$ cat config.mk
export PLATFORM = ihp-sg13g2
export DESIGN_NAME = pipe_stage_reg_flat
export DESIGN_NICKNAME = d
export VERILOG_FILES = /design/src/rtl/pipe_stage_reg_pkg.sv /design/src/rtl/pipe_stage_reg_if.sv /design/src/rtl/pipe_stage_reg_entry_reg.sv /design/src/rtl/pipe_stage_reg.sv /design/src/flat_wrapper.sv
export SDC_FILE = /design/constraint.sdc
export NUM_CORES = 1
export LEC_CHECK = 0
export BUFFER_PORTS_ARGS = -buffer_cell sg13g2_buf_2
export CAP_MARGIN = 0
export CORE_MARGIN = 30
export CORE_UTILIZATION = 51
export DETAILED_ROUTE_END_ITERATION = 8
export PLACE_DENSITY = 0.76
export SKIP_LAST_GASP = 1
export SLEW_MARGIN = 5
export SYNTH_ARGS = -nofsm -noshare
export SYNTH_HDL_FRONTEND = slang
export SYNTH_SLANG_ARGS = --single-unit
$ cat constraint.sdc
create_clock -name clk -period 1.9 [get_ports clk]
set_input_delay 0.095 -clock clk [delete_from_list [all_inputs] [get_ports clk]]
set_output_delay 0.095 -clock clk [all_outputs]
set_load 0.05 [all_outputs]
$ cat src/rtl/pipe_stage_reg_pkg.sv
// ---------------------------------------------------------------------------
// pipe_pkg
//   Shared definitions for the handshaked pipeline stage register.
//   - stage_state_e : occupancy state of one stage (EMPTY / BUSY / FULL)
//   - XLEN, REG_IDX_W : default data-word and register-index widths
//   - CTRL_REGWRITE, CTRL_MEMTOREG : conventional positions of control bits
//   - entryWidth() : width of one packed entry {data, rd, ctrl}
// ---------------------------------------------------------------------------
package pipe_pkg;

  localparam int XLEN      = 32;
  localparam int REG_IDX_W = 5;

  localparam int CTRL_REGWRITE = 0;
  localparam int CTRL_MEMTOREG = 1;

  // EMPTY: nothing held, BUSY: main holds an entry, FULL: main and skid held
  typedef enum logic [1:0] {
    EMPTY = 2'd0,
    BUSY  = 2'd1,
    FULL  = 2'd2
  } stage_state_e;

  function automatic int entryWidth(input int numData, input int dataW,
                                    input int rdW, input int ctrlW);
    return numData * dataW + rdW + ctrlW;
  endfunction

endpackage

$ cat src/rtl/pipe_stage_reg_if.sv
// ---------------------------------------------------------------------------
// pipe_stage_reg_if
//   Valid/ready bus carrying one pipeline entry.
//   Signals:
//     valid : producer has an entry on data/rd/ctrl
//     ready : consumer can take the entry this cycle
//     data  : NUM_DATA packed words, word k at [k*DATA_W +: DATA_W]
//     rd    : destination register index
//     ctrl  : control bits
//   Modports:
//     master : producer side (drives valid and payload, receives ready)
//     slave  : consumer side (receives valid and payload, drives ready)
// ---------------------------------------------------------------------------
interface pipe_stage_reg_if #(
  parameter int DATA_W   = 32,
  parameter int NUM_DATA = 2,
  parameter int RD_W     = 5,
  parameter int CTRL_W   = 2
);

  logic                       valid;
  logic                       ready;
  logic [NUM_DATA*DATA_W-1:0] data;
  logic [RD_W-1:0]            rd;
  logic [CTRL_W-1:0]          ctrl;

  modport master (
    output valid,
    output data,
    output rd,
    output ctrl,
    input  ready
  );

  modport slave (
    input  valid,
    input  data,
    input  rd,
    input  ctrl,
    output ready
  );

endinterface

$ cat src/rtl/pipe_stage_reg_entry_reg.sv
// ---------------------------------------------------------------------------
// pipe_entry_reg
//   One storage slot of the pipeline stage: a WIDTH-bit register with a
//   synchronous active-low reset, a synchronous clear and a load enable.
//   Ports:
//     clk   : clock, rising edge
//     rst_n : synchronous reset, active-low, zeroes the slot
//     i_clr : synchronous clear, zeroes the slot
//     i_en  : load i_d into the slot
//     i_d   : next entry value
//     o_q   : stored entry
// ---------------------------------------------------------------------------
module pipe_entry_reg #(
  parameter int WIDTH = 71
) (
  input  logic             clk,
  input  logic             rst_n,
  input  logic             i_clr,
  input  logic             i_en,
  input  logic [WIDTH-1:0] i_d,
  output logic [WIDTH-1:0] o_q
);

  logic [WIDTH-1:0] r_q;

  // Reset beats clear, clear beats load
  always_ff @(posedge clk) begin
    if (!rst_n) begin
      r_q <= '0;
    end else if (i_clr) begin
      r_q <= '0;
    end else if (i_en) begin
      r_q <= i_d;
    end
  end

  assign o_q = r_q;

endmodule

$ cat src/rtl/pipe_stage_reg.sv
// ---------------------------------------------------------------------------
// pipe_stage_reg
//   Parametrised valid/ready pipeline register with a 2-entry skid buffer.
//   The main slot drives the outputs; the skid slot absorbs the one entry
//   that arrives while the downstream stalls, so in_ready can be a pure
//   decode of the registered state and never depends on out_ready.
//   Ordering is strict FIFO; fields are copied bit-exact.
//
//   Ports:
//     clk   : clock, rising edge
//     rst_n : synchronous reset, active-low (beats flush)
//     flush : synchronous squash of both held entries (beats handshake)
//     up    : upstream bus (slave)  - in_valid/in_ready/in_data/in_rd/in_ctrl
//     dn    : downstream bus (master) - out_valid/out_ready/out_data/...
//
//   Build option PIPE_STAGE_NOP_SQUASH_EN:
//     defined   - accepted entries with ctrl[WE_IDX]=0 are consumed but not
//                 stored, payload reads zero while out_valid=0, and flush
//                 zeroes the stored payload.
//     undefined - every entry is stored; payload holds while out_valid=0.
// ---------------------------------------------------------------------------
module pipe_stage_reg
  import pipe_pkg::*;
#(
  parameter int DATA_W   = XLEN,
  parameter int NUM_DATA = 2,
  parameter int RD_W     = REG_IDX_W,
  parameter int CTRL_W   = 2,
  parameter int WE_IDX   = CTRL_REGWRITE
) (
  input  logic            clk,
  input  logic            rst_n,
  input  logic            flush,
  pipe_stage_reg_if.slave  up,
  pipe_stage_reg_if.master dn
);

  localparam int PAY_W   = NUM_DATA * DATA_W;
  localparam int ENTRY_W = entryWidth(NUM_DATA, DATA_W, RD_W, CTRL_W);

  stage_state_e r_state;
  stage_state_e w_nextState;

  logic w_inReady;
  logic w_outValid;
  logic w_inFire;
  logic w_outFire;
  logic w_inStore;
  logic w_clr;

  logic w_mainEn;
  logic w_skidEn;
  logic w_mainFromSkid;

  logic [ENTRY_W-1:0] w_inEntry;
  logic [ENTRY_W-1:0] w_mainD;
  logic [ENTRY_W-1:0] w_mainQ;
  logic [ENTRY_W-1:0] w_skidQ;

  logic [PAY_W-1:0]  w_outData;
  logic [RD_W-1:0]   w_outRd;
  logic [CTRL_W-1:0] w_outCtrl;

  // Handshake flags are pure decodes of the registered state
  assign w_inReady  = (r_state != FULL);
  assign w_outValid = (r_state != EMPTY);

  assign w_inFire  = up.valid & w_inReady;
  assign w_outFire = w_outValid & dn.ready;

`ifdef PIPE_STAGE_NOP_SQUASH_EN
  // Entries that do not write a register are consumed and dropped
  assign w_inStore = w_inFire & up.ctrl[WE_IDX];
  assign w_clr     = flush;
`else
  assign w_inStore = w_inFire;
  assign w_clr     = 1'b0;
`endif

  assign w_inEntry = {up.data, up.rd, up.ctrl};

  // State register: reset beats flush, flush beats handshake
  always_ff @(posedge clk) begin
    if (!rst_n) begin
      r_state <= EMPTY;
    end else if (flush) begin
      r_state <= EMPTY;
    end else begin
      r_state <= w_nextState;
    end
  end

  // Next state and slot load enables
  always_comb begin
    w_nextState    = r_state;
    w_mainEn       = 1'b0;
    w_skidEn       = 1'b0;
    w_mainFromSkid = 1'b0;
    case (r_state)
      EMPTY: begin
        if (w_inStore) begin
          w_mainEn    = 1'b1;
          w_nextState = BUSY;
        end
      end
      BUSY: begin
        if (w_inStore && w_outFire) begin
          w_mainEn = 1'b1;
        end else if (w_inStore) begin
          w_skidEn    = 1'b1;
          w_nextState = FULL;
        end else if (w_outFire) begin
          w_nextState = EMPTY;
        end
      end
      FULL: begin
        if (w_outFire) begin
          w_mainEn       = 1'b1;
          w_mainFromSkid = 1'b1;
          w_nextState    = BUSY;
        end
      end
      default: begin
        w_nextState = EMPTY;
      end
    endcase
  end

  assign w_mainD = w_mainFromSkid ? w_skidQ : w_inEntry;

  // A flushed cycle must not load anything, so the squashed entry never
  // reappears when the payload is not cleared
  pipe_entry_reg #(.WIDTH(ENTRY_W)) u_main (
    .clk   (clk),
    .rst_n (rst_n),
    .i_clr (w_clr),
    .i_en  (w_mainEn & ~flush),
    .i_d   (w_mainD),
    .o_q   (w_mainQ)
  );

  pipe_entry_reg #(.WIDTH(ENTRY_W)) u_skid (
    .clk   (clk),
    .rst_n (rst_n),
    .i_clr (w_clr),
    .i_en  (w_skidEn & ~flush),
    .i_d   (w_inEntry),
    .o_q   (w_skidQ)
  );

  assign w_outData = w_mainQ[ENTRY_W-1 -: PAY_W];
  assign w_outRd   = w_mainQ[RD_W+CTRL_W-1 : CTRL_W];
  assign w_outCtrl = w_mainQ[CTRL_W-1:0];

  assign up.ready = w_inReady;
  assign dn.valid = w_outValid;

`ifdef PIPE_STAGE_NOP_SQUASH_EN
  // Idle cycles present a clean all-zero NOP downstream
  assign dn.data = w_outValid ? w_outData : '0;
  assign dn.rd   = w_outValid ? w_outRd   : '0;
  assign dn.ctrl = w_outValid ? w_outCtrl : '0;
`else
  assign dn.data = w_outData;
  assign dn.rd   = w_outRd;
  assign dn.ctrl = w_outCtrl;
`endif

endmodule

$ cat src/flat_wrapper.sv
// flat-port wrapper written by rule: the top's interface ports become plain ports
module pipe_stage_reg_flat import pipe_pkg::*;
#(
  parameter int DATA_W   = XLEN,
  parameter int NUM_DATA = 2,
  parameter int RD_W     = REG_IDX_W,
  parameter int CTRL_W   = 2,
  parameter int WE_IDX   = CTRL_REGWRITE
)
  (clk, rst_n, flush, up_valid, up_data, up_rd, up_ctrl, up_ready, dn_valid, dn_data, dn_rd, dn_ctrl, dn_ready);
  pipe_stage_reg_if #(.DATA_W(DATA_W), .NUM_DATA(NUM_DATA), .RD_W(RD_W), .CTRL_W(CTRL_W)) up_i ();
  pipe_stage_reg_if #(.DATA_W(DATA_W), .NUM_DATA(NUM_DATA), .RD_W(RD_W), .CTRL_W(CTRL_W)) dn_i ();
  input  logic clk;
  input  logic rst_n;
  input  logic flush;
  input wire logic [$bits(up_i.valid)-1:0] up_valid;
  input wire logic [$bits(up_i.data)-1:0] up_data;
  input wire logic [$bits(up_i.rd)-1:0] up_rd;
  input wire logic [$bits(up_i.ctrl)-1:0] up_ctrl;
  output wire logic [$bits(up_i.ready)-1:0] up_ready;
  output wire logic [$bits(dn_i.valid)-1:0] dn_valid;
  output wire logic [$bits(dn_i.data)-1:0] dn_data;
  output wire logic [$bits(dn_i.rd)-1:0] dn_rd;
  output wire logic [$bits(dn_i.ctrl)-1:0] dn_ctrl;
  input wire logic [$bits(dn_i.ready)-1:0] dn_ready;
  assign up_i.valid = up_valid;
  assign up_i.data = up_data;
  assign up_i.rd = up_rd;
  assign up_i.ctrl = up_ctrl;
  assign up_ready = up_i.ready;
  assign dn_valid = dn_i.valid;
  assign dn_data = dn_i.data;
  assign dn_rd = dn_i.rd;
  assign dn_ctrl = dn_i.ctrl;
  assign dn_i.ready = dn_ready;
  pipe_stage_reg #(.DATA_W(DATA_W), .NUM_DATA(NUM_DATA), .RD_W(RD_W), .CTRL_W(CTRL_W), .WE_IDX(WE_IDX)) u_core (.clk(clk), .rst_n(rst_n), .flush(flush), .up(up_i), .dn(dn_i));
endmodule
== Yosys cells after proc, flatten, opt, wreduce, memory -nomap -nowiden ==
Cells that the tools add are included.
W data, S select, Z words.

* Bits in registers: 144
* Bits in latches: 0
* RAM bits: 0
* Memory bits (read-only): 0
* Input bits: 76
* Output and inout port bits: 73
* Word-level logic and storage cells: 35
* Memories kept: 0

* Add/subtract/negate cells: 0
* Multipliers: 0
* Div/mod/pow operators: 0
* Order comparisons: 0
* Equal/unequal tests: 7
* Shift operators: 0
* Muxes and demuxes: 14
* Bitwise gates (word level): 6
* Reductions and logical operators: 5

{| class="wikitable"
|+ Operator list
! operator !! number
|-
| $mux W71 || 1
|-
| $mux W2 || 5
|-
| $mux W1 || 6
|-
| $pmux W2 S3 || 1
|-
| $and A1 B1 Y1 || 4
|-
| $ne A2 B1 Y1 const B || 2
|-
| $ne A2 B2 Y1 const B || 2
|-
| $reduce_and A4 Y1 || 1
|-
| $ne A3 B1 Y1 const B || 1
|-
| $pmux W1 S3 || 1
|-
| $eq A2 B1 Y1 const B || 1
|-
| $eq A2 B2 Y1 const B || 1
|-
| $logic_not A2 Y1 || 1
|-
| $not A1 Y1 || 2
|-
| $reduce_bool A2 Y1 || 1
|-
| $reduce_or A2 Y1 || 1
|-
| $logic_and A1 B1 Y1 || 1
|}

== Logic depth before layout (Yosys ltp) ==
Gate-level depths: netlist of run 1.

* Depth in word-level cells: 6
* Depth in mapped cells: 8
* Gate-level depth less buffers: 4

== By module ==
From an unflattened synthesis of run 1, not the netlist that was laid out.

* Cell total of the unflattened synthesis: 722
* Area total of the unflattened synthesis: 13515.4 um2

{| class="wikitable"
|+ Modules (own cells, without submodules)
! module !! instances !! cells each !! area each (um2) !! seq. area each (um2)
|-
| pipe_entry_reg || 2 || 310 || 5791.6 || 3478.2
|-
| pipe_stage_reg || 1 || 102 || 1932.3 || 98.0
|}

== Worst setup path before layout of run 1 ==
OpenSTA, ideal clock, no wires.

* Kind: reg2reg
* From: reg u_core.r_state[1]
* To: reg u_core.u_main.r_q[0], in the netlist u_core.u_main.o_q[0]
* Setup time: 138 ps
* Arrival: 828 ps
* Data required time: 1762 ps
* Setup slack: 934 ps
* Stages on the path, launching flop included: 8
* Path buffers: 3
* Clock period less this slack: 966 ps
* Path through: dfrbpq_1 > buf_8 > nor2b_2 > and2_1 > buf_8 > buf_8 > a21oi_1 > a221oi_1

* Cells in the longest elaborated chain, start to end: 6
* Elaborated cells on any way between the ends: 15
* Those cells by class: 3 x eq/ne; 6 x mux; 3 x bitwise; 3 x reduce/logical

{| class="wikitable"
|+ RTL lines
! element !! RTL line !! RTL
|-
| start, declared || pipe_stage_reg.sv:41 || <nowiki>stage_state_e r_state;</nowiki>
|-
| start signal, assigned || pipe_stage_reg.sv:89 || <nowiki>r_state <= w_nextState;</nowiki>
|-
| $ne A2 B2 Y1 or $reduce_bool A2 Y1 (tied branches) || pipe_stage_reg.sv:65, pipe_stage_reg.sv:66 ||
|-
| $and A1 B1 Y1 (on tied branches) || pipe_stage_reg.sv:68, pipe_stage_reg.sv:69 ||
|-
| $logic_and A1 B1 Y1 || pipe_stage_reg.sv:107 || <nowiki>if (w_inStore && w_outFire) begin</nowiki>
|-
| $mux W1 || pipe_stage_reg.sv:107 ||
|-
| $pmux W1 S3 || pipe_stage_reg.sv:99 || <nowiki>case (r_state)</nowiki>
|-
| $and A1 B1 Y1 || pipe_stage_reg.sv:137 || <nowiki>.i_en (w_mainEn & ~flush),</nowiki>
|-
| end signal, assigned || pipe_stage_reg_entry_reg.sv:33 || <nowiki>r_q <= i_d;</nowiki>
|-
| end, declared || pipe_stage_reg_entry_reg.sv:24 || <nowiki>logic [WIDTH-1:0] r_q;</nowiki>
|}

Parallel ways exist; a longest one is shown, timed or not.
A chain may end at the register's enable or synchronous reset.

== Final worst setup path of run 1 ==
* From: reg u_core.r_state[1]
* To: reg u_core.u_main.r_q[47], in the netlist u_core.u_main.o_q[47]

The elaborated chain is that of the path after synthesis.

==> results by group, run 1 <==
Cells and area
  • Ant diodes: 0
  • Cell area after layout: 18000 sq um
  • Area grow syn2layout: 37.9%
  • Final Net Count: 1270
  • Share of post-route cells with drive strength above 1: 0.183

Clock tree
  • # H-tree levels: 5
  • Hold buffer count at CTS: 76
  • Post-CTS Resized: 0
  • Total CTS buffers: 49
  • Clock transition at path regs: 30 ps
  • Clk Latency, worst-skew pair: 370 ps
  • Post-CTS Setup Inserts: 0
  • CTS tree: done
  • Clock sinks: 144
  • Max clock buf depth: 3
  • CTS Root Cell: buf_8

STA
  • Setup repair after global routing missed its margin: false
  • Slew margin rel.: 0.819
  • Final Cycle Share: 0.800
  • Fin crit period: 1520 ps
  • Setup TNS Final: 0 ps
  • Max-fanout violation count: 1
  • Final Skew: 6.91 ps
  • Actual slew at the worst max-slew pin: 454 ps
  • Max-slew violations: 0
  • Final Hold Viols: 0
  • Fmax: 658 MHz
  • Setup-failing EPs final: 0

Worst setup path
  • WP data arrival: 1740 ps
  • Required @ worst endpoint: 2120 ps
  • Highest net fanout along the worst path: 8
  • Crit-path max cell delay: 330 ps
  • WP buf/inv: 3
  • Nature of the critical path endpoint: register
  • CP max stage cell: nor4_2
  • CP cell instances: inv_2 > nor4_2 > buf_1 > buf_1 > nor2_1 > a221oi_1
  • CP top delay family: buffers and inverters
  • Critical path type: register to register
  • Crit-path most repeated cell: buf_1
  • CP startpoint kind: register

Routing
  • ANT nets after route: 0
  • Drt first pass iters: 4
  • DR vias/cell: 5.35
  • Initial DRC Count: 294
  • WL final: 29.9 mm
  • Remaining DRCs: 0
  • Vias: 6468
  • Wire length per cell: 24.8 um

Pwr
  • Peak supply drop: 10.0 mV
  • Pleak: 593 nW
  • Power Total: 8.60 mW
  • Power per Cell Area: 478 nW/um^2

Global routing
  • Grt ovf: 0
  • Vias in the first global route: 6806
  • First-pass GRT wire length: 45.7 mm
  • GRT Total Usage: 0.0821
  • Initial antenna violation count: 0
  • Largest net degree at the start of global routing: 17

Min path
  • Worst Hold Class: input pin to register

Placed design
  • Port Buffers: 148
  • Placed Instance Area: 15200 sq um
  • Post-DP HPWL: 22.3 mm
  • Gpl congestion: 0.547

Floorplanning
  • Tapcells: 0
  • Die Y: 220 um
  • Die area: 48400 sq um
  • # IOs: 149
  • Die X: 220 um
  • Initial core utilization: 0.516
  • FP Rows: 42
  • Core area: 25300 sq um

Logic synthesis
  • Yosys reg bits: 144
  • Synth Flop Type: dfrbpq_1
  • Synth top area share: 0.540
  • Unique masters post-synth: 23
  • Area contributors post-synth: dfrbpq_1, a21oi_1, a221oi_1
  • Warnings from Yosys: 1
  • Synthesized cell area: 13100 sq um
  • Yosys top cell by area: dfrbpq_1
  • Synth cell count leaders: a21oi_1, dfrbpq_1, and2_1, nand2b_1
  • Count leader, synth: a21oi_1
  • Syn_area_per_cell: 17.6 sq um
  • Post-synthesis cell count: 741
  • Seq/Total Area, Yosys: 0.540

Run
  • Max-cap violations: 0

Status
  • Failing checks: fanout limit
  • Status: complete, but fails checks
[final cells by class]
cell class / count / area (sq um)
Sequential cell: 144 / 7050
Tie cell: 144 / 1050
Clock inverter: 16 / 87.1
Multi-Input combinational cell: 517 / 4890
Timing Repair Buffer: 333 / 3390
Inverter: 5 / 29.0
Fill cell: 1144 / 7290
Clock buffer: 49 / 1500
[state kept, by name, summed over array words and instances, names as in the netlist]
| name | flops |
|---|---|
| u_core.u_main.o_q | 71 |
| u_core.r_state | 2 |
| u_core.u_skid.o_q | 71 |
[cell families (layout without fill, tap and decap cells)]
logic type / Yosys count / after routing / share of synthesized area
buf+inv: 79 / 403 / 0.0849
simple gates: 299 / 299 / 0.193
other cells: 1 / 144 / 0.000556
compound gates: 218 / 218 / 0.181
flops: 144 / 144 / 0.540
[worst paths after layout]
kind / start / end / slack [ps] / depth (start not counted)
max: u_core.r_state[1] / u_core.u_main.o_q[47] / 380 / 6
min: flush / u_core.u_main.o_q[3] / 70 / 4
max reg2reg: u_core.r_state[1] / u_core.u_main.o_q[47] / 380 / 6
min reg2reg: u_core.u_skid.o_q[27] / u_core.u_skid.o_q[27] / 300 / 2
[routing by layer]
layer / vias to the layer above / routed length [um] / track usage
Metal5: - / 0 / 0
Metal4: 0 / 790 / 0.00343
Metal3: 114 / 12700 / 0.127
Metal2: 2900 / 16400 / 0.206
Metal1: 3454 / - / -
[stage by stage]
step / instances / util / hold WS [ps] / setup slack (ps)
after detailed placement: 1067 / 0.600 / 275 / 333
after CTS: 1208 / 0.712 / 69.9 / 332
after global placement: 1067 / 0.600 / 272 / 388
final: 1208 / 0.712 / 74.7 / 379
after global routing: 1208 / 0.712 / 87.3 / 206
after floorplan: 884 / - / 193 / 934
[cells in the final DEF (no fill, tap or decap), types with 2 or more instances in the layout]
cell type and n:
or2_1 3, dlygate4sd3_1 76, and2_1 72, inv_1 20
buf_8 33, nor2b_2 2, a221oi_1 71, buf_2 155
nand2_2 10, nor2_1 71, tiehi 144, nand2b_1 72
buf_1 101, nor4_2 2, nand2_1 64, dfrbpq_1 144
a21oi_1 146, buf_16 16
[where the power goes]
part           switching (mW)  internal (mW)  total (mW)
Combinational           0.417          0.281       0.698
Clock                    1.09           2.52        3.61
Sequential             0.0395           4.25        4.29
[tightest hold or removal path, stage by stage]
cell and delay (ps):
buf_2 90, nor4_2 90, nor2_1 70, a221oi_1 60
No activity file was read; power rests on OpenSTA's default activity.
==> inputs of run 2 (changes only) <==
- clock period: 1.9 -> 1.5 ns (I/O delays scaled with it)
==> run 2 against run 1 <==
Against the previous run: the flow still finishes with violations (fanout limit); worst hold slack worse by 8.5 ps; worst setup slack worse by 190 ps; fmax up 16%; total power up 27%; die area unchanged; cell count up 1.3%; non-clock buffer count up 16; largest cell class unchanged.
==> results by group, run 2 (synthesis results as in run 1) <==
Status
  • Status: complete, but fails checks
  • Failing checks: fanout limit

Worst setup path
  • CP startpoint kind: register
  • CP cell instances: nor2b_2 > and2_1 > buf_4 > buf_1 > a21oi_1 > a221oi_1
  • FF-to-FF Start: u_core.r_state[1]
  • FF-to-FF setup slack: 180 ps
  • Required @ worst endpoint: 1720 ps
  • WP data arrival: 1540 ps
  • R2R cell count: 6
  • Reg2reg end: u_core.u_main.o_q[45]
  • Critical path type: register to register
  • Crit-path max cell delay: 260 ps
  • Nature of the critical path endpoint: register
  • CP max stage cell: dfrbpq_1
  • CP top delay family: buffers and inverters
  • WP buf/inv: 2
  • Highest net fanout along the worst path: 8

Min path
  • Worst Hold Class: input pin to register
  • Hold Crit Start: flush
  • Hold Crit Depth: 5
  • Hold EP: u_core.u_skid.o_q[17]

Global routing
  • GRT Total Usage: 0.0835
  • Vias in the first global route: 6960
  • Grt ovf: 0
  • Initial antenna violation count: 0
  • Largest net degree at the start of global routing: 17
  • First-pass GRT wire length: 46.4 mm

Cells and area
  • Area grow syn2layout: 39.6%
  • Commonest cells after routing, fill and taps aside: buf_2, a21oi_1, dfrbpq_1, tiehi, buf_1
  • Final Net Count: 1286
  • FILL cells: 1143
  • Most common cell after layout, fill and taps aside: buf_2
  • Share of post-route cells with drive strength above 1: 0.186
  • Ant diodes: 0

STA
  • Final Skew: 4.43 ps
  • Final Hold Viols: 0
  • Final Worst Setup Slack: 185 ps
  • Max-fanout violation count: 1
  • Setup repair after global routing missed its margin: false
  • Slew margin rel.: 0.912
  • Max-slew violations: 0
  • Fin Hold WS: 66.2 ps
  • Fin crit period: 1320 ps
  • Actual slew at the worst max-slew pin: 221 ps
  • Setup TNS Final: 0 ps
  • Final Cycle Share: 0.877
  • Fmax: 760 MHz
  • Setup-failing EPs final: 0

Clock tree
  • Total CTS buffers: 49
  • # H-tree levels: 5
  • Post-CTS Resized: 0
  • Clock transition at path regs: 30 ps
  • CTS tree: done
  • Clock sinks: 144
  • Clk Latency, worst-skew pair: 370 ps
  • CTS Root Cell: buf_8
  • Max clock buf depth: 3

Routing
  • ANT nets after route: 0
  • Metal4 WL post-DR: 641 um
  • DR vias/cell: 5.35
  • WL Metal2: 16.9 mm
  • Initial DRC Count: 384
  • Vias: 6544
  • Drt first pass iters: 7
  • WL Metal3: 12.7 mm
  • Wire length per cell: 24.7 um
  • Remaining DRCs: 0
  • WL final: 30.3 mm

Placed design
  • Port Buffers: 148
  • Pre-CTS WS: 197 ps
  • Gpl congestion: 0.542
  • Post-DP HPWL: 22.4 mm

Floorplanning
  • # IOs: 149
  • Core area: 25300 sq um
  • Tapcells: 0
  • Die X: 220 um
  • Die area: 48400 sq um
  • Initial core utilization: 0.516
  • Die Y: 220 um
  • FP Rows: 42

Pwr
  • Pleak: 579 nW
  • Peak supply drop: 15.6 mV
  • Power per Cell Area: 598 nW/um^2

Run
  • Max-cap violations: 0
run 2: changes by cell type in the layout (fill, tap and decap cells not counted), sizes merged:
cell and change:
buf +16
run 2: worst max path at each step:
stage	slack [ps]	end	depth (start not counted)	startpoint
after CTS	190	u_core.u_main.o_q[45]	6	u_core.r_state[1]
after global placement	240	u_core.u_main.o_q[38]	6	u_core.r_state[1]
after floorplan	530	u_core.u_main.o_q[0]	7	u_core.r_state[1]
after detailed placement	200	u_core.u_main.o_q[45]	6	u_core.r_state[1]
final	180	u_core.u_main.o_q[45]	6	u_core.r_state[1]
after global routing	100	u_core.u_skid.o_q[4]	7	u_core.r_state[0]
run 2: cell type report:
class,count,area (sq um),area share
Tie cell,144,1050,0.0573
Multi-Input combinational cell,517,4890,0.268
Clock inverter,16,87.1,0.00478
Timing Repair Buffer,349,3620,0.199
Inverter,5,29.0,0.00159
Sequential cell,144,7050,0.387
Clock buffer,49,1500,0.0825
run 2: metrics by stage:
step	std cells	cell area, sq um	power (mW)	utilization
2_1_floorplan	884	14100	5.97	-
3_3_place_gp	1083	15400	6.22	0.609
3_5_place_dp	1083	15400	6.23	0.609
4_1_cts	1224	18200	10.9	0.721
5_1_grt	1224	18200	11.2	0.721
6_report	1224	18200	10.9	0.721
run 2: report_power, final:
part / switching (mW) / total, mW / internal (mW)
clock: 1.39 / 4.58 / 3.19
sequential: 0.0494 / 5.43 / 5.38
combinational: 0.533 / 0.896 / 0.363
total: 1.97 / 10.9 / 8.93
run 2: per-layer routing:
metal / GRT usage / share of wire
Metal2: 0.212 / 0.56
Metal3: 0.130 / 0.42
Metal4: 0.000632 / 0.021
Metal5: 0 / 0
run 2: worst min-delay path, delay by kind of cell:
family | cells | cell delay [ps]
and+or+nand+nor | 2 | 100
AOI/OAI and AO/OA | 1 | 50
buffers and inverters | 2 | 180
run 2: repair_timing:
action / in CTS / in global routing
hold buffers: 76 / 0
hold endpoints to repair: 139 / 0
setup buffers: 0 / 0
==> inputs of run 3 (changes only) <==
- MAX_ROUTING_LAYER: not set -> Metal4
==> run 3 against run 2 <==
Against the previous run: the flow still finishes with violations (fanout limit); non-clock buffer count is the same; worst setup slack improved by 5.3 ps; critical endpoint is now u_core.u_main.o_q[6]; utilization unchanged; combinational power about the same; clock skew about the same.
==> results by group, run 3 (synthesis results as in run 1) <==
Status
  • Status: complete, but fails checks
  • Failing checks: fanout limit

Cells and area
  • Final Net Count: 1286
  • Most common cell after layout, fill and taps aside: buf_2
  • Area grow syn2layout: 39.6%
  • Share of post-route cells with drive strength above 1: 0.186
  • Ant diodes: 0
  • Final core utilization: 0.721
  • FILL cells: 1143
  • Commonest cells after routing, fill and taps aside: buf_2, a21oi_1, dfrbpq_1, tiehi, buf_1

Clock tree
  • # H-tree levels: 5
  • Clock sinks: 144
  • Max clock buf depth: 3
  • CTS tree: done
  • Clock transition at path regs: 30 ps
  • Clk Latency, worst-skew pair: 370 ps
  • Total CTS buffers: 49
  • CTS Root Cell: buf_8
  • Post-CTS Resized: 0

Floorplanning
  • FP Rows: 42
  • Initial core utilization: 0.516
  • Die Y: 220 um
  • # IOs: 149
  • Tapcells: 0
  • Core area: 25300 sq um
  • Die X: 220 um
  • Die area: 48400 sq um

Routing
  • ANT nets after route: 0
  • Initial DRC Count: 371
  • WL final: 30.3 mm
  • Wire length per cell: 24.7 um
  • Vias: 6572
  • Remaining DRCs: 0
  • Drt first pass iters: 5
  • DR vias/cell: 5.37

Worst setup path
  • CP cell instances: nand3b_1 > buf_2 > buf_2 > buf_2 > and2_1 > a21oi_1 > a221oi_1
  • CP max stage cell: dfrbpq_1
  • Crit-path max cell delay: 250 ps
  • WP data arrival: 1520 ps
  • Nature of the critical path endpoint: register
  • Highest net fanout along the worst path: 8
  • Reg2reg end: u_core.u_main.o_q[6]
  • Crit-path most repeated cell: buf_2
  • WP buf/inv: 3
  • Critical path type: register to register
  • Required @ worst endpoint: 1710 ps
  • CP top delay family: buffers and inverters
  • FF-to-FF Start: u_core.r_state[0]
  • R2R cell count: 7
  • CP startpoint kind: register
  • FF-to-FF setup slack: 190 ps

Pwr
  • Power Total: 10.9 mW
  • Peak supply drop: 15.6 mV
  • Power per Cell Area: 598 nW/um^2
  • Pleak: 579 nW

STA
  • Max-slew violations: 0
  • Max-fanout violation count: 1
  • Final Worst Setup Slack: 190 ps
  • Final Cycle Share: 0.873
  • Slew margin rel.: 0.912
  • Fmax: 764 MHz
  • Setup-failing EPs final: 0
  • Actual slew at the worst max-slew pin: 221 ps
  • Fin crit period: 1310 ps
  • Final Skew: 4.70 ps
  • Setup repair after global routing missed its margin: false
  • Fin Hold WS: 65.7 ps
  • Final Hold Viols: 0
  • Setup TNS Final: 0 ps

Min path
  • Worst Hold Class: input pin to register
  • Hold EP: u_core.u_skid.o_q[17]
  • Hold Crit Start: flush
  • Hold Crit Depth: 5

Placed design
  • Post-DP HPWL: 22.4 mm
  • Port Buffers: 148
  • Pre-CTS WS: 197 ps
  • Gpl congestion: 0.658

Global routing
  • First-pass GRT wire length: 46.6 mm
  • GRT Total Usage: 0.116
  • Initial antenna violation count: 0
  • Grt ovf: 0
  • Largest net degree at the start of global routing: 17
  • Vias in the first global route: 6991

Run
  • Max-cap violations: 0
## run 3: report_power, final
part	switching, mW	total, mW	internal, mW
Clock	1.39	4.58	3.19
Combinational	0.533	0.896	0.363
Sequential	0.0488	5.43	5.38
## run 3: cell type report
| type | instances | area [sq um] | share of cell area |
|---|---|---|---|
| clock buffers | 49 | 1500 | 0.0825 |
| clock inverters | 16 | 87.1 | 0.00478 |
| inverters | 5 | 29.0 | 0.00159 |
| multi-input cells | 517 | 4890 | 0.268 |
| flip-flops and latches | 144 | 7050 | 0.387 |
| tie cells | 144 | 1050 | 0.0573 |
| repair buffers | 349 | 3620 | 0.199 |
## run 3: worst max path at each step
stage	startpoint	end	slack, ps	cells past startpoint
after floorplan	u_core.r_state[1]	u_core.u_main.o_q[0]	530	7
after global placement	u_core.r_state[1]	u_core.u_main.o_q[38]	240	6
after detailed placement	u_core.r_state[1]	u_core.u_main.o_q[45]	200	6
after CTS	u_core.r_state[1]	u_core.u_main.o_q[45]	190	6
after global routing	u_core.r_state[0]	u_core.u_skid.o_q[4]	100	7
final	u_core.r_state[0]	u_core.u_main.o_q[6]	190	7
## run 3: layer usage
layer / track usage / wire length (um) / vias up
Metal5: - / 0 / -
Metal4: 0.000994 / 967 / 0
Metal3: 0.130 / 12800 / 141
Metal2: 0.212 / 16500 / 2945
Metal1: - / - / 3486
## run 3: through the flow
step	instances	instance area [sq um]
final	1224	18200
after floorplan	884	14100
after CTS	1224	18200
after global placement	1083	15400
after detailed placement	1083	15400
after global routing	1224	18200
## run 3: tightest hold or removal path, stage by stage
cell and delay [ps]:
buf_2 80, nor4_2 60, buf_8 90, nand2_2 40, a21oi_1 50
## run 3: repair_timing
| action | CTS | global route |
|---|---|---|
| endpoints found under the setup margin | 0 | 0 |
| endpoints found under the hold margin | 139 | 0 |
| hold buffers | 76 | 0 |
| setup buffers | 0 | 0 |
